--- config.mk ---
export PLATFORM = ihp-sg13g2
export DESIGN_NAME = gate_interlock
export DESIGN_NICKNAME = d
export VERILOG_FILES = /design/src/rtl/gate_interlock.sv
export SDC_FILE = /design/constraint.sdc
export NUM_CORES = 1
export LEC_CHECK = 0
export BUFFER_PORTS_ARGS = -buffer_cell sg13g2_buf_4
export CAP_MARGIN = 20
export CORE_AREA = 25 25 88 91
export CTS_BUF_LIST = sg13g2_buf_4
export DETAILED_ROUTE_END_ITERATION = 10
export DIE_AREA = 0 0 113 116
export HOLD_SLACK_MARGIN = 0.08
export PLACE_DENSITY = 0.67
export SLEW_MARGIN = 40
export SYNTH_ARGS = -nofsm -noshare
export SYNTH_HDL_FRONTEND = slang
export SYNTH_SLANG_ARGS = --single-unit
--- constraint.sdc ---
create_clock -name clock -period 1.35 [get_ports clock]
set_input_delay 0.27 -clock clock [delete_from_list [all_inputs] [get_ports clock]]
set_output_delay 0.27 -clock clock [all_outputs]
set_load 0.05 [all_outputs]
--- src/rtl/gate_interlock.sv ---
// -----------------------------------------------------------------------------
// gate_interlock
//
// Safety interlock between the half-bridge PWM generator and the gate-driver
// pins. It enforces a hardware minimum deadtime, turns simultaneous
// highside/lowside requests into a latched fault, and latches the external
// fault input. While a fault is latched both gates are held off until software
// clears the fault.
//
// Ports:
//   clock            system clock, all logic on the rising edge
//   reset            asynchronous, active-low; clears all state, outputs low
//   enable           1 = gates may be driven, 0 = both gates forced off
//   highside_request highside output of the upstream PWM
//   lowside_request  lowside output of the upstream PWM
//   min_deadtime     minimum deadtime in clocks, sampled on entry to DEAD
//   fault            external fault, level, active-high, already synchronised
//   fault_clear      single-cycle strobe; leaves FAULT only while fault is low
//   highside_gate    registered highside gate drive
//   lowside_gate     registered lowside gate drive
//   fault_latched    high while in FAULT
//   fault_cause      0 none, 1 external fault, 2 request overlap
//   state            FSM state (IDLE=0 DEAD=1 HS_ON=2 LS_ON=3 FAULT=4)
//
// Handshake: there is no valid/ready traffic in this block. Requests are plain
// levels sampled on every rising edge; fault_clear is a one-cycle strobe that
// is acted on only in the cycle it is high.
// -----------------------------------------------------------------------------
module gate_interlock #(
  parameter int bitwidth = 8
) (
  input  logic                clock,
  input  logic                reset,
  input  logic                enable,
  input  logic                highside_request,
  input  logic                lowside_request,
  input  logic [bitwidth-1:0] min_deadtime,
  input  logic                fault,
  input  logic                fault_clear,
  output logic                highside_gate,
  output logic                lowside_gate,
  output logic                fault_latched,
  output logic [1:0]          fault_cause,
  output logic [2:0]          state
);

  typedef enum logic [2:0] {
    IDLE  = 3'd0,
    DEAD  = 3'd1,
    HS_ON = 3'd2,
    LS_ON = 3'd3,
    FAULT = 3'd4
  } state_t;

  localparam logic [1:0]          CAUSE_NONE    = 2'd0;
  localparam logic [1:0]          CAUSE_EXT     = 2'd1;
  localparam logic [1:0]          CAUSE_OVERLAP = 2'd2;
  localparam logic [bitwidth-1:0] CNT_ONE       = {{(bitwidth-1){1'b0}}, 1'b1};

  state_t              cur_state;
  state_t              nxt_state;
  logic [bitwidth-1:0] cnt;
  logic [bitwidth-1:0] cnt_nxt;
  logic [1:0]          cause_nxt;
  logic                both_req;
  logic                one_req;

  assign both_req = highside_request & lowside_request;
  assign one_req  = highside_request ^ lowside_request;

  // Next-state decode. The if/else order is the priority order:
  // fault > overlap > enable low > normal transitions.
  always_comb begin
    nxt_state = cur_state;
    cnt_nxt   = cnt;
    cause_nxt = fault_cause;

    if (cur_state == FAULT) begin
      // Requests and enable are ignored here; only a clear with the fault
      // input already gone releases the latch.
      if (fault_clear && !fault) begin
        nxt_state = IDLE;
        cause_nxt = CAUSE_NONE;
      end
    end else if (cur_state == IDLE || cur_state == DEAD ||
                 cur_state == HS_ON || cur_state == LS_ON) begin
      if (fault) begin
        // Also covers fault and overlap in the same cycle.
        nxt_state = FAULT;
        cause_nxt = CAUSE_EXT;
      end else if (cur_state != IDLE && both_req) begin
        // Both requests in IDLE are harmless: the gates are already off.
        nxt_state = FAULT;
        cause_nxt = CAUSE_OVERLAP;
      end else if (!enable) begin
        nxt_state = IDLE;
      end else if (cur_state == IDLE) begin
        nxt_state = DEAD;
        cnt_nxt   = min_deadtime;
      end else if (cur_state == DEAD) begin
        // The counter parks at zero; a request that is still high when it
        // gets there is executed, one that dropped earlier is forgotten.
        if (cnt != '0) begin
          cnt_nxt = cnt - CNT_ONE;
        end else if (one_req) begin
          nxt_state = highside_request ? HS_ON : LS_ON;
        end
      end else if (cur_state == HS_ON) begin
        if (!highside_request) begin
          nxt_state = DEAD;
          cnt_nxt   = min_deadtime;
        end
      end else begin
        if (!lowside_request) begin
          nxt_state = DEAD;
          cnt_nxt   = min_deadtime;
        end
      end
    end else begin
      // Unused encodings fall back to the safe state.
      nxt_state = IDLE;
      cause_nxt = CAUSE_NONE;
      cnt_nxt   = '0;
    end
  end

  // Gates and fault flag are decoded from the next state so they are
  // registered and line up with the state register on the same edge.
  always_ff @(posedge clock or negedge reset) begin
    if (!reset) begin
      cur_state     <= IDLE;
      cnt           <= '0;
      fault_cause   <= CAUSE_NONE;
      highside_gate <= 1'b0;
      lowside_gate  <= 1'b0;
      fault_latched <= 1'b0;
    end else begin
      cur_state     <= nxt_state;
      cnt           <= cnt_nxt;
      fault_cause   <= cause_nxt;
      highside_gate <= (nxt_state == HS_ON);
      lowside_gate  <= (nxt_state == LS_ON);
      fault_latched <= (nxt_state == FAULT);
    end
  end

  assign state = cur_state;

endmodule

==> results of run 1 <==
==> flip-flops by register name, summed over array words and instances, names as in the netlist <==
signal	count
cnt	8
state	3
fault_cause	2
highside_gate	1
lowside_gate	1
==> layout make-up <==
| class | count | area (um2) |
|---|---|---|
| clock buffers | 5 | 72.6 |
| inverters | 8 | 43.5 |
| multi-input cells | 78 | 755 |
| repair buffers | 35 | 423 |
| flip-flops and latches | 15 | 735 |
| clock inverters | 1 | 5.44 |
| fillers | 236 | 1980 |
==> metal layers <==
metal,GRT usage,routed length [um]
Metal5,0,0
Metal4,0,66
Metal3,0.0630,1580
Metal2,0.0837,1560
==> kinds of logic (layout without fill, tap and decap cells) <==
kind of cell,after synthesis,after routing
and+or+nand+nor,39,39
DFF,15,15
muxes,1,1
buffers and inverters,13,49
AOI/OAI and AO/OA,37,37
xor gates and xnor gates,1,1
==> power breakdown <==
part | internal (W) | switching (W) | total (W)
clock | 0.000138 | 0.000110 | 0.000248
combinational | 0.000257 | 0.000366 | 0.000624
sequential | 0.000769 | 0.0000772 | 0.000846
==> how the worst max path moves through the flow <==
stage / startpoint / endpoint / slack (ps) / cells past startpoint
6_report: state[0]$_DFF_PN0_ / cnt[5]$_DFFE_PN0P_ / 130 / 7
3_3_place_gp: lowside_request / cnt[7]$_DFFE_PN0P_ / 80 / 7
3_5_place_dp: lowside_request / cnt[5]$_DFFE_PN0P_ / 30 / 7
2_1_floorplan: state[0]$_DFF_PN0_ / cnt[6]$_DFFE_PN0P_ / 80 / 8
4_1_cts: state[0]$_DFF_PN0_ / cnt[5]$_DFFE_PN0P_ / 60 / 6
5_1_grt: cnt[3]$_DFFE_PN0P_ / cnt[5]$_DFFE_PN0P_ / -2 / 7
==> metrics by stage <==
stage                     instance area (um2)  TNS (ps)
after floorplan                          1630         0
after global placement                   1920         0
after detailed placement                 1920         0
after CTS                                2000         0
after global routing                     2030     -2.46
final                                    2030         0
==> worst reg2reg max path: stages, from the launching register on <==
cell and delay, ps:
dfrbpq_1 250, mux2_1 190, a221oi_1 140, nand3_1 110, buf_4 100, buf_1 120
o21ai_1 130, o21ai_1 60
==> layout by cell type (no fill, tap or decap), types with 2 or more instances in the layout <==
| cell | count |
|---|---|
| buf_1 | 11 |
| buf_4 | 28 |
| inv_1 | 9 |
| nor3_1 | 3 |
| nand2_1 | 3 |
| o21ai_1 | 20 |
| a22oi_1 | 7 |
| and2_1 | 2 |
| nand3_1 | 4 |
| a21o_1 | 2 |
| nor2_1 | 10 |
| nand4_1 | 3 |
| a21oi_1 | 7 |
| nor2b_1 | 7 |
| dfrbpq_1 | 15 |
==> flow_metrics.env, run 1 <==
export IMPL_track_usage=0.0362
export IMPL_layout_min_cycle_time_ps=1220
export IMPL_yosys_warnings=1
export IMPL_hold_buffers=0
export IMPL_cts_root_buf="buf_4"
export IMPL_start_util=0.407
export IMPL_wl_per_cell_um=22.6
export IMPL_relSlewSlack=0.888
export IMPL_taps=0
export IMPL_fin_hold_ws_ps=250
export IMPL_synth_area_leader_cell="dfrbpq_1"
export IMPL_finalClockSkew_ps=5.21
export IMPL_gp_congestion=0.501
export IMPL_leakagePower_nw=136
export IMPL_hp_class="input pin to flop"
export IMPL_drt_pass1_iter_count=4
export IMPL_portBuffers=22
export IMPL_fin_crit_sh=0.900
export IMPL_synth_compound_area_frac=0.221
export IMPL_cp_end_kind="flop"
export IMPL_synthSimpleGateAreaFrac=0.221
export IMPL_synth_cells=106
export IMPL_clock_fmax_mhz=823
export IMPL_maxCapViolations=0
export IMPL_outcome="finished, final reports clean"
export IMPL_path_buf_inv=2
export IMPL_gr_total_overflow=0
export IMPL_dieArea_um2=13100
export IMPL_critPathMaxFanout=6
export IMPL_final_instance_count_excl_fill=142
export IMPL_ys_ff_latch=15
export IMPL_dpl_hpwl_um=2550
export IMPL_setup_ws_ps=135
export IMPL_grt_max_degree=9
export IMPL_final_antenna_net_count=0
export IMPL_core_um2=4010
export IMPL_whs_endpoint="cnt[7]$_DFFE_PN0P_"
export IMPL_hold_viol=0
export IMPL_critPathSlowestCell="dfrbpq_1"
export IMPL_synthTopCellsByArea="dfrbpq_1 45%, o21ai_1 11%, a22oi_1 4.7%, nor2_1 4.5%, a21oi_1 3.9%"
export IMPL_total_power_w=0.00172
export IMPL_cts_sinks=15
export IMPL_routed_via_density=6.03
export IMPL_grt_pass1_vias=857
export IMPL_ys_seq_area_frac=0.451
export IMPL_cts_tree="built"
export IMPL_dp_slack_ps=25.6
export IMPL_crit_path_cell_trace="mux2_1 -> a221oi_1 -> nand3_1 -> buf_4 -> buf_1 -> o21ai_1 -> o21ai_1"
export IMPL_synth_top_area_share=0.451
export IMPL_antenna_cells=0
export IMPL_reg2reg_from="state[0]$_DFF_PN0_"
export IMPL_worstMarginPinSlew_ps=280
export IMPL_synth_comb_area_leader="simple AND/OR/NAND/NOR gates"
export IMPL_post_cts_setup_buffers=0
export IMPL_num_rows=17
export IMPL_synth_area_mux_share=0.0111
export IMPL_syn2layout_area_growth_pct=24.7
export IMPL_crit_family="compound AO/OA/AOI/OAI gates"
export IMPL_path_class="flop to flop"
export IMPL_slew_viol_final=0
export IMPL_avgSynthCellArea_um2=15.4
export IMPL_whs_path_depth=3
export IMPL_reg2reg_setup_slack_ps=130
export IMPL_die_h_um=116
export IMPL_syn_nets=121
export IMPL_setup_viol=0
export IMPL_synth_xor_area_frac=0.00890
export IMPL_drv_fanout=0
export IMPL_final_net_count=158
export IMPL_hold_start="min_deadtime[7]"
export IMPL_crit_required_ps=1420
export IMPL_final_util=0.507
export IMPL_clk_pin_slew_ps=40
export IMPL_clock_latency_ps=180
export IMPL_reg2regPathDepth=7
export IMPL_die_w_um=113
export IMPL_placedCellCount=132
export IMPL_htreeDepth=2
export IMPL_grt_first_pass_wirelength_um=5190
export IMPL_ir_drop_v=0.00481
export IMPL_drive_gt1_frac=0.218
export IMPL_crit_arrival_ps=1280
export IMPL_critPathMostFrequentCell="o21ai_1"
export IMPL_cp_slowest_stage_delay_ps=250
export IMPL_drt_iter0_markers=79
export IMPL_antenna_found_initial=0
export IMPL_wl_um=3210
export IMPL_post_cts_resize_count=0
export IMPL_synth_most_common_cell="o21ai_1"
export IMPL_p_per_area_nw_per_um2=845
export IMPL_io_pins=23
export IMPL_numCtsBuffers=5
export IMPL_synth_common_cells="20 x o21ai_1, 15 x dfrbpq_1, 10 x nor2_1, 8 x inv_1"
export IMPL_syn_cell_area_um2=1630
export IMPL_synth_cell_types=27
export IMPL_r2r_end="cnt[5]$_DFFE_PN0P_"
export IMPL_drc_errors=0
export IMPL_setup_worst_path_start_class="flop"
export IMPL_cts_buffer_depth=2
export IMPL_route_vias_total=856
export IMPL_synth_flop_cell="dfrbpq_1"
Power figures use the tool's default switching activity.
==> run 2: changes to the inputs <==
- CTS_BUF_LIST: sg13g2_buf_4 -> sg13g2_buf_8 sg13g2_buf_16
==> flow_metrics.env, run 2 (same netlist as run 1, synthesis figures left out) <==
export IMPL_relSlewSlack=0.888
export IMPL_final_antenna_net_count=0
export IMPL_routed_via_density=6.06
export IMPL_cts_tree="built"
export IMPL_hp_class="flop to flop"
export IMPL_crit_arrival_ps=1280
export IMPL_syn2layout_area_growth_pct=27.0
export IMPL_placed_area_um2=1920
export IMPL_final_common_cell="buf_4"
export IMPL_drt_pass1_iter_count=4
export IMPL_cts_sinks=15
export IMPL_path_class="flop to flop"
export IMPL_cp_slowest_stage_delay_ps=230
export IMPL_outcome="finished, final reports clean"
export IMPL_gp_congestion=0.501
export IMPL_clock_latency_ps=140
export IMPL_dpl_hpwl_um=2550
export IMPL_antenna_found_initial=0
export IMPL_post_cts_resize_count=0
export IMPL_clk_pin_slew_ps=20
export IMPL_numCtsBuffers=5
export IMPL_final_net_count=157
export IMPL_gr_total_overflow=0
export IMPL_final_cell_area_um2=2070
export IMPL_drive_gt1_frac=0.220
export IMPL_crit_path_cell_trace="nor4_1 -> nand4_1 -> nand3_1 -> buf_4 -> buf_1 -> o21ai_1 -> o21ai_1"
export IMPL_die_w_um=113
export IMPL_placedCellCount=132
export IMPL_hold_buffers=0
export IMPL_critPathSlowestCell="nor4_1"
export IMPL_grt_first_pass_wirelength_um=5210
export IMPL_grt_max_degree=9
export IMPL_crit_family="simple AND/OR/NAND/NOR gates"
export IMPL_cts_buffer_depth=2
export IMPL_slew_viol_final=0
export IMPL_final_instance_count_excl_fill=141
export IMPL_portBuffers=22
export IMPL_fin_crit_sh=0.938
export IMPL_core_um2=4010
export IMPL_wl_per_cell_um=23.1
export IMPL_maxCapViolations=0
export IMPL_regMostFlops="cnt"
export IMPL_grt_pass1_vias=857
export IMPL_critPathMaxFanout=6
export IMPL_htreeDepth=2
export IMPL_drv_fanout=0
export IMPL_worstMarginPinSlew_ps=282
export IMPL_critPathMostFrequentCell="o21ai_1"
export IMPL_setup_ws_ps=84.3
export IMPL_wl_um=3260
export IMPL_crit_required_ps=1360
export IMPL_post_cts_setup_buffers=0
export IMPL_setup_worst_path_start_class="flop"
export IMPL_setup_viol=0
export IMPL_largest_reg_flops=8
export IMPL_final_util=0.517
export IMPL_antenna_cells=0
export IMPL_start_util=0.407
export IMPL_io_pins=23
export IMPL_layout_min_cycle_time_ps=1270
export IMPL_track_usage=0.0369
export IMPL_drt_iter0_markers=59
export IMPL_p_per_area_nw_per_um2=906
export IMPL_hold_viol=0
export IMPL_path_buf_inv=2
export IMPL_final_cell_mix="23 x buf_4, 20 x o21ai_1, 15 x dfrbpq_1"
export IMPL_taps=0
export IMPL_drc_errors=0
export IMPL_dp_slack_ps=25.6
export IMPL_num_rows=17
export IMPL_cts_root_buf="buf_8"
export IMPL_fin_hold_ws_ps=293
export IMPL_ir_drop_v=0.00390
export IMPL_clock_fmax_mhz=790
export IMPL_leakagePower_nw=135
export IMPL_dieArea_um2=13100
export IMPL_cp_end_kind="flop"
export IMPL_finalClockSkew_ps=2.46
export IMPL_die_h_um=116
export IMPL_route_vias_total=855
-- run 2: metal layers --
layer	vias to the layer above	track usage	wire (um)
Metal5	-	0	0
Metal4	0	0	81
Metal3	18	0.0638	1570
Metal2	380	0.0858	1600
Metal1	457	-	-
-- run 2: layout make-up --
| cell class | instances | area, um2 |
|---|---|---|
| Fill cell | 231 | 1940 |
| Timing Repair Buffer | 34 | 415 |
| Clock buffer | 5 | 118 |
| Clock inverter | 1 | 5.44 |
| Inverter | 8 | 43.5 |
| Sequential cell | 15 | 735 |
| Multi-Input combinational cell | 78 | 755 |
-- run 2: path summary, 6_finish.rpt --
| path | start | endpoint | slack [ps] | depth (start not counted) |
|---|---|---|---|---|
| min | cnt[7]$_DFFE_PN0P_ | cnt[7]$_DFFE_PN0P_ | 290 | 2 |
| max reg2reg | cnt[3]$_DFFE_PN0P_ | cnt[5]$_DFFE_PN0P_ | 80 | 7 |
| max | cnt[3]$_DFFE_PN0P_ | cnt[5]$_DFFE_PN0P_ | 80 | 7 |
| min reg2reg | cnt[7]$_DFFE_PN0P_ | cnt[7]$_DFFE_PN0P_ | 290 | 2 |
| max in group asynchronous | reset | fault_cause[1]$_DFFE_PN0P_ | 780 | 2 |
| min in group asynchronous | reset | cnt[3]$_DFFE_PN0P_ | 310 | 1 |
-- run 2: worst reg2reg max path, stage by stage (launching register included) --
cell	delay [ps]
dfrbpq_1	210
nor4_1	230
nand4_1	230
nand3_1	90
buf_4	110
buf_1	130
o21ai_1	100
o21ai_1	40
-- run 2: through the flow --
step           total power (W)  TNS (ps)
3_5_place_dp           0.00145         0
3_3_place_gp           0.00144         0
5_1_grt                0.00199     -61.9
6_report               0.00188         0
4_1_cts                0.00186         0
2_1_floorplan          0.00132         0
-- run 2: report_power, final --
group / internal, W / total, W / switching (W)
combinational: 0.000257 / 0.000626 / 0.000369
clock: 0.000274 / 0.000404 / 0.000130
sequential: 0.000771 / 0.000848 / 0.0000772
total: 0.00130 / 0.00188 / 0.000576
